The PDK used here is IHP SG13G2 with a modified .lib file: the timing, capacitance and power values were changed, while the .lef, .gds and wire RC files are unchanged. All results below are for the modified .lib, and differ from what the original PDK gives.

## config.mk

```make
export PLATFORM = ihp-sg13g2
export DESIGN_NAME = palette_ram_arbiter
export DESIGN_NICKNAME = d
export VERILOG_FILES = /design/src/rtl/palette_arb_pkg.sv /design/src/rtl/palette_wr_fifo.sv /design/src/rtl/palette_ram_arbiter.sv
export SDC_FILE = /design/constraint.sdc
export NUM_CORES = 1
export LEC_CHECK = 0
export ABC_CLOCK_PERIOD_IN_PS = 5600
export BUFFER_PORTS_ARGS = -buffer_cell sg13g2_buf_2
export CORE_AREA = 17 17 154 123
export CTS_CLUSTER_SIZE = 5
export DETAILED_ROUTE_END_ITERATION = 6
export DIE_AREA = 0 0 171 140
export LIB_FILES = /design/modified/sg13g2_stdcell_typ_1p20V_25C.lib
export PLACE_DENSITY = 0.79
export SLEW_MARGIN = 30
export SYNTH_ARGS = -nofsm -noshare
export SYNTH_HDL_FRONTEND = slang
export SYNTH_SLANG_ARGS = --single-unit
```

## constraint.sdc

```tcl
create_clock -name clk -period 5.6 [get_ports clk]
set_clock_uncertainty 0.2 [all_clocks]
set_input_delay 0.56 -clock clk [delete_from_list [all_inputs] [get_ports clk]]
set_output_delay 0.56 -clock clk [all_outputs]
set_load 0.01 [all_outputs]
```

## src/rtl/palette_arb_pkg.sv

```systemverilog
// Shared types and default sizing for the palette RAM arbiter and its write buffer.
package palette_arb_pkg;

  localparam int ADDR_W_DEFAULT     = 8;
  localparam int DATA_W_DEFAULT     = 8;
  localparam int FIFO_DEPTH_DEFAULT = 4;

  typedef enum logic [1:0] {
    IDLE,
    DRAIN,
    RD_ISSUE,
    RD_WAIT
  } arb_state_e;

  typedef struct packed {
    logic [ADDR_W_DEFAULT-1:0] addr;
    logic [DATA_W_DEFAULT-1:0] data;
  } wr_entry_t;

endpackage

```

## src/rtl/palette_wr_fifo.sv

```systemverilog
// Small synchronous FIFO buffering CPU palette writes until the next blanking interval.
module palette_wr_fifo #(
  parameter int WIDTH = 16,
  parameter int DEPTH = 4,
  localparam int PTR_W = $clog2(DEPTH),
  localparam int CNT_W = PTR_W + 1
) (
  input  logic             clk,
  input  logic             rst,
  input  logic             push,
  input  logic             pop,
  input  logic [WIDTH-1:0] din,
  output logic [WIDTH-1:0] head,
  output logic             full,
  output logic             empty,
  output logic [CNT_W-1:0] count
);

  logic [WIDTH-1:0] mem [DEPTH];
  logic [PTR_W-1:0] wr_ptr;
  logic [PTR_W-1:0] rd_ptr;
  logic             do_push;
  logic             do_pop;

  assign do_push = push & ~full;
  assign do_pop  = pop & ~empty;
  assign full    = (count == CNT_W'(DEPTH));
  assign empty   = (count == '0);
  assign head    = mem[rd_ptr];

  // NOTE: storage is deliberately not reset; count gates every use, so stale entries are never observed.
  always_ff @(posedge clk) begin
    if (do_push) mem[wr_ptr] <= din;
  end

  // NOTE: sequential state uses non-blocking assignments so every flop samples pre-edge values.
  always_ff @(posedge clk or posedge rst) begin
    if (rst) begin
      wr_ptr <= '0;
      rd_ptr <= '0;
      count  <= '0;
    end else begin
      if (do_push) wr_ptr <= wr_ptr + PTR_W'(1);
      if (do_pop)  rd_ptr <= rd_ptr + PTR_W'(1);
      case ({do_push, do_pop})
        2'b10:   count <= count + CNT_W'(1);
        2'b01:   count <= count - CNT_W'(1);
        default: count <= count;
      endcase
    end
  end

endmodule

```

## src/rtl/palette_ram_arbiter.sv

```systemverilog
// Shares the single-port palette RAM between video lookups (active display) and
// buffered CPU writes / coherent CPU reads (blanking only).
module palette_ram_arbiter
  import palette_arb_pkg::*;
#(
  parameter int ADDR_W     = ADDR_W_DEFAULT,
  parameter int DATA_W     = DATA_W_DEFAULT,
  parameter int FIFO_DEPTH = FIFO_DEPTH_DEFAULT
) (
  input  logic              clk,
  input  logic              rst,
  input  logic              blank,
  input  logic [ADDR_W-1:0] vid_addr,
  output logic [DATA_W-1:0] vid_data,
  output logic              vid_valid,
  input  logic              cpu_wr_req,
  output logic              cpu_wr_ack,
  input  logic              cpu_rd_req,
  output logic              cpu_rd_ack,
  input  logic [ADDR_W-1:0] cpu_addr,
  input  logic [DATA_W-1:0] cpu_wdata,
  output logic [DATA_W-1:0] cpu_rdata,
  output logic              fifo_full,
  output logic [ADDR_W-1:0] ram_addr,
  output logic              ram_we,
  output logic [DATA_W-1:0] ram_wdata,
  input  logic [DATA_W-1:0] ram_rdata
);

  localparam int CNT_W = $clog2(FIFO_DEPTH) + 1;

  typedef struct packed {
    logic [ADDR_W-1:0] addr;
    logic [DATA_W-1:0] data;
  } entry_t;

  arb_state_e        state;
  entry_t            push_entry;
  entry_t            head;
  logic              fifo_empty;
  logic [CNT_W-1:0]  fifo_count;
  logic              push;
  logic              pop;
  logic              wr_ack_q;
  logic              rd_pending;
  logic              rd_ack_q;
  logic              vid_valid_q;
  logic [DATA_W-1:0] rdata_q;

  // A held request is accepted once; an outstanding read blocks writes so it cannot be overtaken.
  assign push       = cpu_wr_req & ~fifo_full & ~rd_pending & ~wr_ack_q;
  assign pop        = (state == DRAIN) & blank & ~fifo_empty;
  assign push_entry = '{addr: cpu_addr, data: cpu_wdata};

  palette_wr_fifo #(
    .WIDTH($bits(entry_t)),
    .DEPTH(FIFO_DEPTH)
  ) u_wr_fifo (
    .clk  (clk),
    .rst  (rst),
    .push (push),
    .pop  (pop),
    .din  (push_entry),
    .head (head),
    .full (fifo_full),
    .empty(fifo_empty),
    .count(fifo_count)
  );

  always_ff @(posedge clk or posedge rst) begin
    if (rst) begin
      state       <= IDLE;
      wr_ack_q    <= 1'b0;
      rd_pending  <= 1'b0;
      rd_ack_q    <= 1'b0;
      vid_valid_q <= 1'b0;
      rdata_q     <= '0;
    end else begin
      wr_ack_q    <= push;
      rd_pending  <= cpu_rd_req & ~rd_ack_q;
      vid_valid_q <= ~blank;
      rd_ack_q    <= 1'b0;
      unique case (state)
        IDLE: begin
          // Buffered (or just-accepted) writes always retire before any read issues.
          if (blank && (!fifo_empty || push)) state <= DRAIN;
          else if (blank && cpu_rd_req)       state <= RD_ISSUE;
        end
        DRAIN: begin
          if (!blank || fifo_empty || (fifo_count == CNT_W'(1) && !push)) state <= IDLE;
        end
        RD_ISSUE: begin
          if (blank) begin
            state    <= RD_WAIT;
            rd_ack_q <= 1'b1;
          end else begin
            state <= IDLE;
          end
        end
        RD_WAIT: begin
          rdata_q <= ram_rdata;
          state   <= IDLE;
        end
      endcase
    end
  end

  // NOTE: every output of this block gets a default first so no path infers a latch.
  always_comb begin
    ram_addr = vid_addr;
    ram_we   = 1'b0;
    if (blank) begin
      if (state == DRAIN) begin
        ram_addr = head.addr;
        ram_we   = ~fifo_empty;
      end else if (state == RD_ISSUE) begin
        ram_addr = cpu_addr;
      end
    end
  end

  assign ram_wdata  = head.data;
  assign cpu_wr_ack = push;
  assign cpu_rd_ack = rd_ack_q;
  // The RAM returns read data in the ack cycle itself, so bypass the holding register then.
  assign cpu_rdata  = rd_ack_q ? ram_rdata : rdata_q;
  assign vid_valid  = vid_valid_q;
  assign vid_data   = vid_valid_q ? ram_rdata : '0;

endmodule

```

## ihp-sg13g2_excerpts/config.mk

```make
# Excerpt of ihp-sg13g2/config.mk
# A value set with ?= is a default, which the design's own settings replace.
export DONT_USE_CELLS += \
sg13g2_lgcp_1 \
sg13g2_sighold \
sg13g2_slgcp_1 \
sg13g2_dfrbp_2
export MIN_ROUTING_LAYER    ?= Metal2
export MAX_ROUTING_LAYER    ?= Metal5
```

## ihp-sg13g2_excerpts/tech.lef

```lef
# Excerpt of ihp-sg13g2/lef/sg13g2_tech.lef
LAYER Metal1
  TYPE ROUTING ;
  DIRECTION HORIZONTAL ;
  PITCH 0.42 ;
  WIDTH 0.16 ;
END Metal1
LAYER Metal2
  TYPE ROUTING ;
  DIRECTION VERTICAL ;
  PITCH 0.48 ;
  WIDTH 0.20 ;
END Metal2
LAYER Metal3
  TYPE ROUTING ;
  DIRECTION HORIZONTAL ;
  PITCH 0.42 ;
  WIDTH 0.20 ;
END Metal3
LAYER Metal4
  TYPE ROUTING ;
  DIRECTION VERTICAL ;
  PITCH 0.48 ;
  WIDTH 0.20 ;
END Metal4
LAYER Metal5
  TYPE ROUTING ;
  DIRECTION HORIZONTAL ;
  PITCH 0.42 ;
  WIDTH 0.20 ;
END Metal5
# Excerpt of ihp-sg13g2/lef/sg13g2_stdcell.lef
SITE CoreSite
  CLASS CORE ;
  SIZE 0.48 BY 3.78 ;
END CoreSite
```

## ihp-sg13g2_excerpts/setRC.tcl

```tcl
# Excerpt of ihp-sg13g2/setRC.tcl
# Resistance in kohm and capacitance in pF, per um of wire. Final timing uses extracted values instead.
set_layer_rc -layer Metal2 -resistance 2.53519E-03 -capacitance 1.69121E-04
set_layer_rc -layer Metal3 -resistance 1.54329E-03 -capacitance 1.82832E-04
set_layer_rc -layer Metal4 -resistance 6.31424E-04 -capacitance 1.66454E-04
set_layer_rc -layer Metal5 -resistance 6.84051E-04 -capacitance 8.57431E-05
set_wire_rc -signal -resistance 2.07259E-03 -capacitance 1.73072E-04
set_wire_rc -clock -resistance 2.48603E-03 -capacitance 1.44812E-04
```

## ihp-sg13g2_excerpts/modified/cells.lib

```liberty
/* Modified .lib (not the original IHP SG13G2 values) */
/* An excerpt, not the whole library; the values are the modified ones that the flow read. It holds,
   for a selection of cell families, the type with the most total area after synthesis of run 1. It
   also covers part of the worst setup path after layout of run 1. Some of that path's arcs have
   their delay table, with only the index points near the path's slews and loads. Of an arc's
   conditions, only those that set its delay on the path are kept. Further tables are examples, with
   their first few index points only. Everything else is left out. */
/* /design/modified/sg13g2_stdcell_typ_1p20V_25C.lib (modified) */
library (sg13g2_stdcell_typ_1p20V_25C) {
  delay_model : table_lookup;
  capacitive_load_unit (1,pf);
  leakage_power_unit : "1pW";
  time_unit : "1ns";
  voltage_unit : "1V";
  nom_voltage : 1.2;
  power_lut_template (POWER_7x7ds1) {
    variable_1 : input_transition_time;
    variable_2 : total_output_net_capacitance;
  }
  lu_table_template (TIMING_DELAY_7x7ds1) {
    variable_1 : input_net_transition;
    variable_2 : total_output_net_capacitance;
  }
  power_lut_template (passive_POWER_7x1ds1) {
    variable_1 : input_transition_time;
  }
  cell (sg13g2_a221oi_1) {
    area : 14.5152;
    cell_leakage_power : 236.784;
    pin (Y) {
      direction : "output";
      function : "!((A1*A2)+(B1*B2)+C1)";
      timing () {
        related_pin : "B1";
        timing_sense : negative_unate;
        timing_type : combinational;
        when : "(A1 * !A2 * B2 * !C1)";
        cell_rise (TIMING_DELAY_7x7ds1) {
          index_1 ("0.3294, 0.6408");
          index_2 ("0.001, 0.0234");
          values ( \
            "0.195429, 0.462622", \
            "0.238584, 0.562971" \
          );
        }
      }
    }
    pin (A1) {
      direction : "input";
      capacitance : 0.00332254;
    }
    pin (A2) {
      direction : "input";
      capacitance : 0.00336277;
    }
    pin (B1) {
      direction : "input";
      capacitance : 0.00327547;
    }
    pin (B2) {
      direction : "input";
      capacitance : 0.00338306;
    }
    pin (C1) {
      direction : "input";
      capacitance : 0.00319861;
    }
  }
  cell (sg13g2_and2_1) {
    area : 9.072;
    cell_leakage_power : 181.645;
    pin (X) {
      direction : "output";
      function : "(A*B)";
      timing () {
        related_pin : "A";
        timing_sense : positive_unate;
        timing_type : combinational;
        cell_rise (TIMING_DELAY_7x7ds1) {
          index_1 ("0.0186, 0.0966");
          index_2 ("0.001, 0.0234");
          values ( \
            "0.0861867, 0.175607", \
            "0.128033, 0.218719" \
          );
        }
      }
    }
    pin (A) {
      direction : "input";
      capacitance : 0.0022883;
    }
    pin (B) {
      direction : "input";
      capacitance : 0.00228251;
    }
  }
  cell (sg13g2_buf_8) {
    area : 23.5872;
    cell_leakage_power : 845.082;
    pin (X) {
      direction : "output";
      function : "A";
      internal_power () {
        related_pin : "A";
        rise_power (POWER_7x7ds1) {
          index_1 ("0.0186, 0.0966");
          index_2 ("0.001, 0.1872, 0.312");
          values ( \
            "0.0520375, 0.0579889, 0.05829", \
            "0.0510124, 0.0551306, 0.0565545" \
          );
        }
      }
    }
    pin (A) {
      direction : "input";
      capacitance : 0.00702394;
    }
  }
  cell (sg13g2_dfrbpq_1) {
    area : 48.9888;
    cell_leakage_power : 1189.5;
    pin (Q) {
      direction : "output";
      function : "IQ";
      timing () {
        related_pin : "CLK";
        timing_sense : non_unate;
        timing_type : rising_edge;
        cell_rise (TIMING_DELAY_7x7ds1) {
          index_1 ("0.0186, 0.0966, 0.174");
          index_2 ("0.001, 0.0234");
          values ( \
            "0.231342, 0.327903", \
            "0.286947, 0.384359", \
            "0.324937, 0.42217" \
          );
        }
      }
    }
    pin (CLK) {
      direction : "input";
      capacitance : 0.00318513;
      internal_power () {
        rise_power (passive_POWER_7x1ds1) {
          index_1 ("0.0186, 0.0966, 0.174");
          values ( \
            "0.0117096, 0.0113001, 0.0113281" \
          );
        }
      }
    }
    pin (D) {
      direction : "input";
      capacitance : 0.00163256;
    }
    pin (RESET_B) {
      direction : "input";
      capacitance : 0.00584966;
    }
    ff (IQ,IQN) {
      clear : "RESET_B'";
      clocked_on : "CLK";
      next_state : "D";
    }
  }
  cell (sg13g2_dlygate4sd3_1) {
    area : 16.3296;
    pin (X) {
      direction : "output";
      function : "A";
      timing () {
        related_pin : "A";
        timing_sense : positive_unate;
        timing_type : combinational;
        cell_rise (TIMING_DELAY_7x7ds1) {
          index_1 ("0.0186, 0.0966, 0.174");
          index_2 ("0.001, 0.0234, 0.039");
          values ( \
            "0.600389, 0.735942, 0.813969", \
            "0.671064, 0.806683, 0.884569", \
            "0.723273, 0.858747, 0.936973" \
          );
        }
      }
    }
    pin (A) {
      direction : "input";
      capacitance : 0.00123143;
    }
  }
  cell (sg13g2_inv_1) {
    area : 5.4432;
    cell_leakage_power : 106.475;
    pin (Y) {
      direction : "output";
      function : "!(A)";
      timing () {
        related_pin : "A";
        timing_sense : negative_unate;
        timing_type : combinational;
        cell_rise (TIMING_DELAY_7x7ds1) {
          index_1 ("0.0186, 0.0966, 0.174");
          index_2 ("0.001, 0.0234, 0.039");
          values ( \
            "0.0273511, 0.112913, 0.170422", \
            "0.0529784, 0.169414, 0.229215", \
            "0.0657809, 0.21417, 0.280945" \
          );
        }
      }
    }
    pin (A) {
      direction : "input";
      capacitance : 0.00235131;
    }
  }
  cell (sg13g2_mux2_1) {
    area : 18.144;
    cell_leakage_power : 266.046;
    pin (X) {
      direction : "output";
      function : "(!S*A0)+(S*A1)";
      timing () {
        related_pin : "A0";
        timing_sense : positive_unate;
        timing_type : combinational;
        cell_rise (TIMING_DELAY_7x7ds1) {
          index_1 ("0.0186, 0.0966, 0.174");
          index_2 ("0.001, 0.0234");
          values ( \
            "0.143083, 0.270982", \
            "0.207401, 0.335903", \
            "0.251169, 0.381288" \
          );
        }
      }
      internal_power () {
        related_pin : "S";
        rise_power (POWER_7x7ds1) {
          index_1 ("0.0186, 0.0966");
          index_2 ("0.001, 0.0234");
          values ( \
            "0.0150674, 0.0156992", \
            "0.0149158, 0.0155156" \
          );
        }
      }
    }
    pin (A0) {
      direction : "input";
      capacitance : 0.00291958;
    }
    pin (A1) {
      direction : "input";
      capacitance : 0.00302884;
    }
    pin (S) {
      direction : "input";
      capacitance : 0.00530283;
    }
  }
  cell (sg13g2_nand2b_1) {
    area : 9.072;
    pin (Y) {
      direction : "output";
      function : "!(!A_N*B)";
      timing () {
        related_pin : "B";
        timing_sense : negative_unate;
        timing_type : combinational;
        cell_fall (TIMING_DELAY_7x7ds1) {
          index_1 ("0.0186, 0.0966");
          index_2 ("0.001, 0.0234, 0.039");
          values ( \
            "0.0435337, 0.152382, 0.225931", \
            "0.0703445, 0.193161, 0.267774" \
          );
        }
      }
    }
    pin (A_N) {
      direction : "input";
      capacitance : 0.00248882;
    }
    pin (B) {
      direction : "input";
      capacitance : 0.00335816;
    }
  }
  cell (sg13g2_nand4_1) {
    area : 10.8864;
    cell_leakage_power : 192.301;
    pin (Y) {
      direction : "output";
      function : "!(A*B*C*D)";
    }
    pin (A) {
      direction : "input";
      capacitance : 0.00318684;
    }
    pin (B) {
      direction : "input";
      capacitance : 0.00334148;
    }
    pin (C) {
      direction : "input";
      capacitance : 0.00336227;
    }
    pin (D) {
      direction : "input";
      capacitance : 0.00332927;
    }
  }
  cell (sg13g2_nor2_1) {
    area : 7.2576;
    cell_leakage_power : 137.653;
    pin (Y) {
      direction : "output";
      function : "!(A+B)";
      timing () {
        related_pin : "B";
        timing_sense : negative_unate;
        timing_type : combinational;
        cell_rise (TIMING_DELAY_7x7ds1) {
          index_1 ("0.0186, 0.0966");
          index_2 ("0.0234, 0.039");
          values ( \
            "0.27533, 0.423082", \
            "0.333228, 0.481145" \
          );
        }
      }
    }
    pin (A) {
      direction : "input";
      capacitance : 0.00246295;
    }
    pin (B) {
      direction : "input";
      capacitance : 0.00236444;
    }
  }
  cell (sg13g2_o21ai_1) {
    area : 9.072;
    cell_leakage_power : 239.35;
    pin (Y) {
      direction : "output";
      function : "!((A1+A2)*B1)";
      timing () {
        related_pin : "A1";
        timing_sense : negative_unate;
        timing_type : combinational;
        cell_rise (TIMING_DELAY_7x7ds1) {
          index_1 ("0.0186, 0.0966, 0.174");
          index_2 ("0.001, 0.0234, 0.039");
          values ( \
            "0.0741941, 0.248226, 0.367392", \
            "0.105837, 0.284196, 0.403676", \
            "0.126411, 0.314979, 0.434897" \
          );
        }
      }
    }
    pin (A1) {
      direction : "input";
      capacitance : 0.00360756;
    }
    pin (A2) {
      direction : "input";
      capacitance : 0.00357444;
    }
    pin (B1) {
      direction : "input";
      capacitance : 0.0034343;
    }
  }
  cell (sg13g2_or2_1) {
    area : 9.072;
    cell_leakage_power : 182.683;
    pin (X) {
      direction : "output";
      function : "(A+B)";
      timing () {
        related_pin : "A";
        timing_sense : positive_unate;
        timing_type : combinational;
        cell_rise (TIMING_DELAY_7x7ds1) {
          index_1 ("0.0186, 0.0966, 0.174");
          index_2 ("0.001, 0.0234, 0.039");
          values ( \
            "0.109915, 0.238565, 0.323259", \
            "0.182384, 0.312055, 0.396852", \
            "0.229119, 0.360485, 0.445203" \
          );
        }
      }
    }
    pin (A) {
      direction : "input";
      capacitance : 0.00222187;
    }
    pin (B) {
      direction : "input";
      capacitance : 0.00206741;
    }
  }
  cell (sg13g2_tiehi) {
    area : 7.2576;
    cell_leakage_power : 129.487;
    pin (L_HI) {
      direction : "output";
      function : "1";
    }
  }
  cell (sg13g2_xnor2_1) {
    area : 14.5152;
    cell_leakage_power : 218.139;
    pin (Y) {
      direction : "output";
      function : "!(A^B)";
      timing () {
        related_pin : "A";
        timing_sense : non_unate;
        timing_type : combinational;
        cell_rise (TIMING_DELAY_7x7ds1) {
          index_1 ("0.0186, 0.0966");
          index_2 ("0.001, 0.0234");
          values ( \
            "0.097369, 0.333683", \
            "0.146669, 0.391264" \
          );
        }
      }
    }
    pin (A) {
      direction : "input";
      capacitance : 0.00432878;
    }
    pin (B) {
      direction : "input";
      capacitance : 0.003918;
    }
  }
}
```

# results with the modified .lib
After elaboration in Yosys (flattened, before gate mapping)
Memories as Yosys holds them, arrays and structs flattened. Index checks and enable logic that the tools add are counted.

Reduce and logical (&&, ||, !) cells: 13. Add/sub/neg operators: 4. Bitwise logic cells: 14. Equality and inequality tests: 9. Muxes and demuxes: 17.

Operators with widths (number): $mux 8 (5); $and 1x1->1 (8); $mux 2 (4); $pmux 2 s4 (1); $eq 2x2->1 const B (3); $mux 1 (6); $not 1->1 (6); $pmux 3 s2 (1); $add 2x1->2 const B (2); $eq 2x1->1 const B (2); $add 3x1->3 const B (1); $eq 3x1->1 const B (1); $eq 3x3->1 const B (1); $logic_and 1x1->1 (3); $logic_not 1->1 (3); $logic_not 3->1 (1); $logic_or 1x1->1 (3); $ne 3x3->1 const B (1); $sub 3x1->3 const B (1); $logic_not 2->1 (1); $ne 2x2->1 const B (1); $reduce_and 2->1 (1); $reduce_bool 2->1 (1).

RAM bits: 64. Input port bits: 37. Flip-flop bits (word level): 21. Word-level logic and storage cells: 67. Output and inout bits: 37. Memories: 1.

Memories: u_wr_fifo.mem (words 4, bits a word 16, rd ports 1, clocked after Yosys merged registers in 0, write ports 1, RTL line palette_wr_fifo.sv:19) `logic [WIDTH-1:0] mem [DEPTH];`.

Logic depth before layout (Yosys ltp)
Gate-level depths: netlist of run 1.

Word-level depth: 10. Gate-level depth with buffers: 8. Mapped depth without buffers: 4.

Cells and area by module
Synthesis of run 1 repeated with hierarchy kept, for this count alone.

Cells, all modules: 332. Area total of the unflattened synthesis: 8210.2 um^2.

By module, submodules not included: palette_wr_fifo (sequential area each 3478.2 um^2, instances 1, cells each 207, area each 6072.8 um^2); palette_ram_arbiter (sequential area each 685.8 um^2, instances 1, cells each 125, area each 2137.4 um^2).

Least setup slack after synthesis of run 1
OpenSTA, ideal clock, no wires.

Path type: in2out. From: in blank. To: out ram_addr[0]. Slack: 3389 ps. Stages: 5. Arrival time: 1451 ps. Required time: 4840 ps. Buffers on the path: 1. Cells stage by stage: nand2b_1 -> nor2_1 -> buf_2 -> nor2_1 -> a221oi_1.

Word-level cells in the longest chain between the ends: 1.

Ends and longest elaborated chain: from (decl) (RTL line palette_ram_arbiter.sv:12) `input logic blank,`; $mux 8 (RTL line palette_ram_arbiter.sv:112) `if (blank) begin`; to (decl) (RTL line palette_ram_arbiter.sv:24) `output logic [ADDR_W-1:0] ram_addr,`.

Every way passes these cells.

Worst setup path in the final report of run 1
From: in blank. To: out ram_addr[7].

Same word-level chain as after synthesis.

The excerpt's cells in the synthesized netlist of run 1
Instances and area: dfrbpq_1 (number 85, total area 4164.0 um^2); mux2_1 (number 69, total area 1251.9 um^2); buf_8 (number 8, total area 188.7 um^2); a221oi_1 (number 9, total area 130.6 um^2); inv_1 (number 23, total area 125.2 um^2); and2_1 (number 9, total area 81.6 um^2); nor2_1 (number 11, total area 79.8 um^2); xnor2_1 (number 4, total area 58.1 um^2); nand4_1 (number 4, total area 43.5 um^2); o21ai_1 (number 2, total area 18.1 um^2); nand2b_1 (number 1, total area 9.1 um^2); or2_1 (number 1, total area 9.1 um^2); tiehi (number 1, total area 7.3 um^2); other types (19) (number 67, total area 1389.8 um^2); all cells (number 294, total area 7557.0 um^2).

Worst setup path after layout of run 1, arc by arc
Extracted parasitics: loads include the wires, and delays are computed at the effective capacitance, not at the whole load.

Path type: in2out. Arrival at the input port: 0.5600 ns.

Arc by arc: dlygate4sd3_1 (pins A->X, edge in and out rise->rise, input wire delay 0.0000 ns, slew at the input 0.0001 ns, output load 0.0077 pF, arc delay 0.6240 ns); buf_2 (pins A->X, edge in and out rise->rise, input wire delay 0.0001 ns, slew at the input 0.0887 ns, output load 0.0158 pF, arc delay 0.1958 ns); nand2b_1 (pins B->Y, edge in and out rise->fall, input wire delay 0.0002 ns, slew at the input 0.0773 ns, output load 0.0100 pF, arc delay 0.1115 ns); nor2_1 (pins B->Y, edge in and out fall->rise, input wire delay 0.0001 ns, slew at the input 0.0846 ns, output load 0.0280 pF, arc delay 0.3677 ns); nor2_1 (pins B->Y, edge in and out rise->fall, input wire delay 0.0003 ns, slew at the input 0.3971 ns, output load 0.0510 pF, arc delay 0.5264 ns); a221oi_1 (pins B1->Y, edge in and out fall->rise, input wire delay 0.0020 ns, slew at the input 0.3879 ns, output load 0.0054 pF, arc delay 0.2581 ns); buf_2 (pins A->X, edge in and out rise->rise, input wire delay 0.0001 ns, slew at the input 0.1857 ns, output load 0.0167 pF, arc delay 0.2528 ns).

Arrival time: 2.8994 ns. Required time: 4.8400 ns. Slack: 1.9406 ns.

# results with the modified .lib
==> metrics list, run 1 <==
- Based on the critical path, the design can be clocked at up to 273 MHz.
* Slowest stage cell on the critical path: sg13g2_dlygate4sd3_1
- Power density cells: 317 nW/um^2
- Cell at the root of the clock tree: sg13g2_buf_4
* Total Neg Setup Slack: 0 ns
- CP Buf/Inv Count: 3
* Sequential cell area in the final layout: 4160 um^2
* Area share of the largest cell type after synthesis: 55.1%
* Primary flip-flop cell chosen by synthesis mapping: sg13g2_dfrbpq_1
* Antenna viol nets, final: 0
- Relative to the synthesized area, the layout overhead comes to 18.3%.
- Source-to-sink clock delay at the later pin of the worst-skew pair: 0.59 ns
* Post-synth cell types: 32
* Setup-failing EPs final: 0
* Mean instance size in the synthesized netlist: 25.7 um^2
- Clock tree synthesis found a total of 85 sinks.
- STA classifies the critical path endpoint as an output port.
- The via count of the first global-routing pass is 2874.
* Pin slew with the least headroom to its limit: 0.713 ns
- The startpoint identified for the worst hold timing path is cpu_rd_req.
- By count the netlist is led by 85 x sg13g2_dfrbpq_1, 69 x sg13g2_mux2_1, 23 x sg13g2_inv_1.
* Worst setup path class: in -> out
- In the routed layout, each cell is associated on average with a via count of 5.64.
* Worst slew slack as a fraction of its limit: 71.6%
- Largest stage delay on the critical path: 0.62 ns
- Total die area: 23900 um^2
- Final GP Congestion: 0.495
- Unrepaired setup endpoints after global routing: no
- The most common cell in the synthesized netlist is sg13g2_dfrbpq_1.
- Synthesis warning total: 1
- Critical-path maximum fanout: 8
* Overall via count from detail_route: 2594
- Number of antenna cells inserted: 0
- Data on the critical path is required at its endpoint by 4.84 ns.
* Routed wire length per instance: 26.8 um
- The first global-routing pass estimated 19500 um of wire.
* Peak supply drop: 0.00294 V
- The smallest clock period supported by the final layout is computed as 3.66 ns.
- The cell family contributing the most delay on the critical path is buffers and inverters.
- Count of final hold-check violations: 0
- For this run, the number of standard cells in the final layout without fillers is 460.
- Number of primary I/O pins: 74
- Placement Cell Area: 8370 um^2
- For this run, design rule violations remaining after detail routing come to 0.
* Horizontal extent of the die: 171 um
- In this run the worst setup path begins at blank.
- In the global route stage, overall resource usage came out at 7.26%.
- Launching element type of the critical path: input pin
- The max-slew violation count is 0.
- The core region is 13900 um^2.
- The final layout contains 488 nets.
- LEAKAGE: 763 nW
- The run finished, with violations left.
- In this run the core area contains 27 standard-cell rows.
- The number of antenna violations at the first check in global routing is 0.
- The routed design uses 67 um of Metal4 wire.
* Clock H-tree levels: 4
- The max-fanout violation count came to 1.
- Clock tree from TritonCTS: built
- The number of gates resized after CTS was 0.
- Placed wire-length estimate: 9520 um
- Inst Count DP: 431
- Violations in the final reports: fanout limit
* Clock group share of total power: 20.1%
* Number of detailed-route iterations in the first pass: 4
* Initial cell density of the core: 54.3%
- Post-synthesis cell type with the largest combined area: sg13g2_dfrbpq_1
- Worst hold path type: in -> reg
- Number of DRC markers after the initial detailed-route iteration: 129
- In this run, CTS created clock tree buffers numbering 17.
* Share of post-route cells with drive strength above 1: 25.0%
- Net load switching power: 505 uW
* Maximum buffer depth of the clock tree: 2
- Final-layout fill cell count: 663
* Flops & latches, synth: 85
* Arrival time of the worst setup path: 2.90 ns
- Metal3 layer wire length in the routed design: 5930 um
- Clock-pin slew was measured on the worst setup and hold paths at 0.07 ns.
- Number of input and output port buffers inserted: 73
- After synthesis, flip-flops and latches occupy 55.1% of the total area.
- Cell types occupying the most area after synthesis: sg13g2_dfrbpq_1 55%, sg13g2_mux2_1 17%, sg13g2_mux4_1 8.1%
* Post-Synthesis Cell Area: 7560 um^2
- The routed design has 12300 um of wire.
- The critical path goes through dlygate4sd3_1 -> buf_2 -> nand2b_1 -> nor2_1 -> nor2_1 -> a221oi_1 -> buf_2.
- Largest net degree at the start of global routing: 17
- Cell area after layout: 8940 um^2
- Metal2 Wirelength: 6340 um
- Max Cap Violations: 0
- Tap insertion was completed with 0 tapcells.
* Share of the clock period used by the worst path: 65.3%
- Net switching is 17.8% of the power.
* Remaining global-route overflow: 0
* Worst-case hold slack: 0.0549 ns
* Part of the total power dissipated in sequential elements: 48.9%
- Internal Dissipation: 2.32 mW
- Number of cells produced by synthesis: 294
- The startpoint identified for the worst register-to-register timing path is u_wr_fifo.count[2]$_DFFE_PP0P_.
- Vertical die dimension: 140 um
- Comb power frac: 31.0%
- Cells fill 64.3% of the core in the end.
* Total area of multi-input combinational cells: 2800 um^2
==> per-layer routing <==
metal   share of wire (%)  GRT usage, %
Metal2                 51          16.5
Metal5                  0             0
Metal3                 48          12.9
Metal4               0.54             0
==> final timing paths <==
check                                                  end  slack (ns)  cells after the start
setup / recovery                               ram_addr[7]        1.94                      7
hold / removal                        state[1]$_DFFE_PP0P_        0.05                      3
setup reg to reg             u_wr_fifo.mem[2][9]$_DFFE_PP_        2.87                      5
hold reg to reg            u_wr_fifo.wr_ptr[1]$_DFFE_PP0P_        0.31                      1
max in group asynchronous  u_wr_fifo.wr_ptr[1]$_DFFE_PP0P_        3.94                      4
min in group asynchronous           rdata_q[3]$_DFFE_PP0P_        0.32                      2
==> what timing repair did <==
| item | CTS | global route |
|---|---|---|
| setup buffers | 0 | 0 |
| hold buffers | 1 | 0 |
| endpoints found under the hold margin | 1 | 0 |
==> worst reg2reg max path: stages, from the launching register on <==
cell             delay, ns
sg13g2_dfrbpq_1       0.41
sg13g2_nand3b_1       0.37
sg13g2_nand4_1        0.32
sg13g2_buf_1          0.39
sg13g2_buf_1          0.45
sg13g2_mux2_1         0.42
==> layout make-up <==
cell class / count / area share [%]
Sequential cell: 85 / 46.6
Multi-Input combinational cell: 164 / 31.3
Timing Repair Buffer: 95 / 9.29
Clock buffer: 28 / 6.17
Tie cell: 64 / 5.19
Inverter: 24 / 1.48
==> flip-flops by register name (all words and copies together), names as in the netlist <==
name and count:
u_wr_fifo.mem 64, rdata_q 8, u_wr_fifo.count 3, state 2
u_wr_fifo.rd_ptr 2, u_wr_fifo.wr_ptr 2, cpu_rd_ack 1, rd_pending 1
vid_valid 1, wr_ack_q 1
==> through the flow <==
stage	setup slack [ns]	total power, mW
after global placement	2.60	2.26
after detailed placement	2.61	2.28
final	1.94	2.83
after floorplan	3.39	2.10
after global routing	1.70	2.94
after CTS	1.93	2.85
==> logic make-up after synthesis <==
family	count (synthesis)	synth area share, %
xor+xnor	5	0.960
mux	97	27.8
flops	85	55.1
buf+inv	44	7.78
simple gates	47	5.76
compound gates	15	2.50
other cells	1	0.0960
==> cell usage in the layout, fill, tap and decap left out, types with 11 or more instances in the layout <==
cell type,count
sg13g2_dfrbpq_1,85
sg13g2_buf_2,73
sg13g2_mux2_1,69
sg13g2_tiehi,64
sg13g2_inv_1,23
sg13g2_buf_1,21
sg13g2_mux4_1,16
sg13g2_buf_8,16
sg13g2_mux2_2,12
sg13g2_buf_4,12
sg13g2_nor2_1,11
==> power by group through the flow <==
stage                     registers (mW)  clock network (mW)  logic (mW)
after floorplan                     1.36                   0       0.746
after global placement              1.40                   0       0.866
after detailed placement            1.41                   0       0.877
after CTS                           1.39               0.574       0.885
after global routing                1.41               0.600       0.936
final                               1.38               0.568       0.878
(Power assumes the default switching activity.)
==> run 2: changes to the inputs <==
--- a/config.mk
+++ b/config.mk
@@ -5,7 +5,7 @@
 export SDC_FILE = /design/constraint.sdc
 export NUM_CORES = 1
 export LEC_CHECK = 0
-export ABC_CLOCK_PERIOD_IN_PS = 5600
+export ABC_CLOCK_PERIOD_IN_PS = 3500
 export BUFFER_PORTS_ARGS = -buffer_cell sg13g2_buf_2
 export CORE_AREA = 17 17 154 123
 export CTS_CLUSTER_SIZE = 5
==> constraint.sdc (replaced) <==
create_clock -name clk -period 3.5 [get_ports clk]
set_clock_uncertainty 0.2 [all_clocks]
set_input_delay 0.35 -clock clk [delete_from_list [all_inputs] [get_ports clk]]
set_output_delay 0.35 -clock clk [all_outputs]
set_load 0.01 [all_outputs]
# results with the modified .lib
==> run 2 against run 1 <==
The flow still finishes with violations (fanout limit). Register-to-register slack got worse by 1.9 ns. Non-clock buffer count rose by 26. Count of clock-buffer cells in the layout did not move. Cell count rose by 5.7%. Critical path depth fell by 2. Combinational power rose by 63%. Sequential power rose by 62%. Setup slack got worse by 1.6 ns. Core utilization rose by 3.1 points. Sequential cell count did not move. Largest cell class unchanged. Largest power group unchanged.
==> metrics list, run 2 (synthesized netlist as in run 1, its figures left out) <==
- Status: complete, but fails checks (unchanged)
* Violations in the final reports: fanout limit (unchanged)
- Share of post-route cells with drive strength above 1: 24.5% (was 25.0%)
- The delay of the slowest cell on the worst path came to 0.59 ns (was 0.62 ns).
- The pin count of the biggest net entering global routing was 17 (unchanged).
* Unrepaired setup endpoints after global routing: no (unchanged)
* Power density cells: 488 nW/um^2 (was 317 nW/um^2)
- The category of the most critical setup path was reg -> out (was in -> out).
- Vias in the first global route: 3035 (was 2874)
* Max-fanout violation count: 1 (unchanged)
- Largest register FFs: 64 (unchanged)
- The tightest slew margin relative to the limit was 72.0% (was 71.6%).
* Count of standard-cell rows: 27 (unchanged)
* Peak supply drop: 0.00389 V (was 0.00294 V)
* LEAKAGE: 720 nW (was 763 nW)
- The number of inserted diodes is 0 (unchanged).
- Tap Cells: 0 (unchanged)
- Clock H-tree levels: 4 (unchanged)
* Worst Setup Slack, final: 0.340 ns (was 1.94 ns)
- Setup-failing EPs final: 0 (unchanged)
* Final critical delay including setup and external delays: 3.16 ns
* Number of detailed-route iterations in the first pass: 4 (unchanged)
- Routed wire length per instance: 27.1 um (was 26.8 um)
- TritonCTS buffer count: 17 (unchanged)
- The number of buffer and inverter stages on the critical path came to 2 (was 3).
* Critical path depth in cells: 5 (was 7)
* Count of final hold-check violations: 0 (unchanged)
- Logic depth of the worst register-to-register path: 5 (unchanged)
- The total length of routed wires is 13200 um (was 12300 um).
* Worst hold path type: in -> async (was in -> reg)
- The Metal3 track utilization from global routing is 12.7% (was 12.9%).
* Count of unresolved DRC violations after routing: 0 (unchanged)
- Final Slew Violations: 0 (unchanged)
* Place WS: 0.872 ns (was 2.61 ns)
- Critical path launch point: u_wr_fifo.rd_ptr[1]$_DFFE_PP0P_ (was blank)
* Inst Count DP: 431 (unchanged)
- The maximum buffer depth of the clock tree was 2 (unchanged).
- Arrival time of the worst setup path: 2.61 ns (was 2.90 ns)
- Last element of the critical path: ram_addr[6] (was ram_addr[7])
- The number of cells in the finished layout apart from fillers was 486 (was 460).
- The TritonCTS sink count came to 85 (unchanged).
- R2R Setup Slk: 0.98 ns (was 2.87 ns)
* Remaining global-route overflow: 0 (unchanged)
- The register with the highest flop count is u_wr_fifo.mem (unchanged).
- The synthesis-to-finish area growth came to 24.1% (was 18.3%).
* Cell at the root of the clock tree: sg13g2_buf_4 (unchanged)
- Antenna viol nets, final: 0 (unchanged)
* Commonest cells after routing, fill and taps aside: 85 x sg13g2_dfrbpq_1, 76 x sg13g2_buf_2, 69 x sg13g2_mux2_1 (was 85 x sg13g2_dfrbpq_1, 73 x sg13g2_buf_2, 69 x sg13g2_mux2_1)
- The worst-margin pin slew is 0.702 ns (was 0.713 ns).
* Max Cap Violations: 0 (unchanged)
- Cells traversed along the worst timing path: buf_1 -> mux4_1 -> nor2_1 -> a221oi_1 -> buf_2 (was dlygate4sd3_1 -> buf_2 -> nand2b_1 -> nor2_1 -> nor2_1 -> a221oi_1 -> buf_2)
- After layout, the worst path uses 90.3% of the clock period.
* Total Neg Setup Slack: 0 ns (unchanged)
- Metal4 GRT Util: 0% (unchanged)
- The most common library cell in the layout ignoring fill and taps is sg13g2_dfrbpq_1 (unchanged).
- The total half-perimeter wirelength after legalization and detailed placement was 9850 um (was 9520 um).
- Largest registers ranked by flip-flop count: u_wr_fifo.mem: 64 flops, rdata_q: 8 flops, u_wr_fifo.count: 3 flops (unchanged)
* Final-layout fill cell count: 615 (was 663)
- Number of vias per cell after detailed routing: 5.55 (was 5.64)
- First-pass GRT wire length: 21100 um (was 19500 um)
- Initial cell density of the core: 54.3% (unchanged)
- Launching element type of the critical path: flip-flop (was input pin)
- Horizontal extent of the die: 171 um (unchanged)
- Overall via count from detail_route: 2698 (was 2594)
- Number of input and output port buffers inserted: 73 (unchanged)
* Dominant delay contributor by cell family on the critical path: buffers and inverters (unchanged)
* Clock tree from TritonCTS: built (unchanged)
- Number of primary I/O pins: 74 (unchanged)
- The Metal2 capacity usage during global routing was 19.3% (was 16.5%).
* Final GP Congestion: 0.495 (about the same)
- Slowest stage cell on the critical path: sg13g2_dfrbpq_1 (was sg13g2_dlygate4sd3_1)
* Total die area: 23900 um^2 (unchanged)
- The number of nets in the layout came to 514 (was 488).
- Vertical die dimension: 140 um (unchanged)
- Endpoint class of the critical path: output port (unchanged)
* Clock-pin slew on the worst setup and hold paths: 0.07 ns (about the same)
- The required time at the endpoint of the critical path came to 2.95 ns (was 4.84 ns).
* Global routing's busiest layer: Metal2 (unchanged)
- The number of DRC markers after the initial detailed-route iteration was 107 (was 129).
- Number of antenna violations at the first check in global routing: 0 (unchanged)
- Total global-route track usage: 7.83% (was 7.26%)
- Max Clock Freq: 316 MHz
- Source-to-sink clock delay at the later pin of the worst-skew pair: 0.59 ns (about the same)
- The core footprint came to 13900 um^2 (unchanged).
- FF-to-FF End: u_wr_fifo.mem[3][5]$_DFFE_PP_ (was u_wr_fifo.mem[2][9]$_DFFE_PP_)
- The number of setup buffers added after CTS is 0 (unchanged).
- The startpoint of the worst-slack reg-to-reg timing path was rd_pending$_DFF_PP0_ (was u_wr_fifo.count[2]$_DFFE_PP0P_).
* Critical-path maximum fanout: 8 (unchanged)
run 2: repair_timing:
item / 4_1_cts / 5_1_grt
hold buffers: 27 / 0
resized for setup: 0 / 1
hold endpoints to repair: 63 / 0
endpoints found under the setup margin: 0 / 8
run 2: how the worst min path moves through the flow:
stage                                            to                             from  slack, ns  cells after the start
floorplan                       vid_valid$_DFF_PP0_                            blank       0.23                      1
global placement    u_wr_fifo.wr_ptr[1]$_DFFE_PP0P_  u_wr_fifo.wr_ptr[1]$_DFFE_PP0P_       0.27                      1
detailed placement             state[1]$_DFFE_PP0P_             state[1]$_DFFE_PP0P_       0.30                      2
CTS                          rdata_q[6]$_DFFE_PP0P_                              rst       0.08                      2
global route                 rdata_q[6]$_DFFE_PP0P_                              rst       0.07                      2
finish                       rdata_q[6]$_DFFE_PP0P_                              rst       0.10                      2
run 2: routing by layer:
metal,up-vias,wire length (um),part of all wire [%]
Metal4,0,90,0.68
Metal5,-,0,0
Metal2,1231,7260,55
Metal3,22,5810,44
Metal1,1445,-,-
run 2: where the power goes:
part | switching, mW | total (mW) | internal, mW
combinational | 0.382 | 1.43 | 1.05
sequential | 0.195 | 2.23 | 2.04
clock | 0.258 | 0.913 | 0.655
total | 0.835 | 4.57 | 3.74
run 2: worst register-to-register path, stage delays in order (launching register included):
cell	delay, ns
sg13g2_dfrbpq_1	0.28
sg13g2_nor2_2	0.13
sg13g2_and2_1	0.27
sg13g2_nand4_1	0.58
sg13g2_buf_2	0.50
sg13g2_mux2_1	0.36
run 2: metrics by stage:
stage | utilization [%] | total power, mW | area [um^2] | hold slack, ns
after CTS | 67.4 | 4.59 | 9370 | 0.0795
after detailed placement | 60.2 | 3.66 | 8380 | 0.297
final | 67.4 | 4.57 | 9380 | 0.102
after global placement | 60.2 | 3.62 | 8380 | 0.275
after global routing | 67.4 | 4.75 | 9380 | 0.0724
after floorplan | - | 3.36 | 8010 | 0.225
run 2: layout make-up:
cell class	instances	area (um^2)	share of cell area [%]
Multi-Input combinational cell	164	2800	29.9
Clock buffer	28	552	5.88
Tie cell	64	464	4.95
Timing Repair Buffer	121	1260	13.5
Inverter	24	132	1.41
Sequential cell	85	4160	44.4
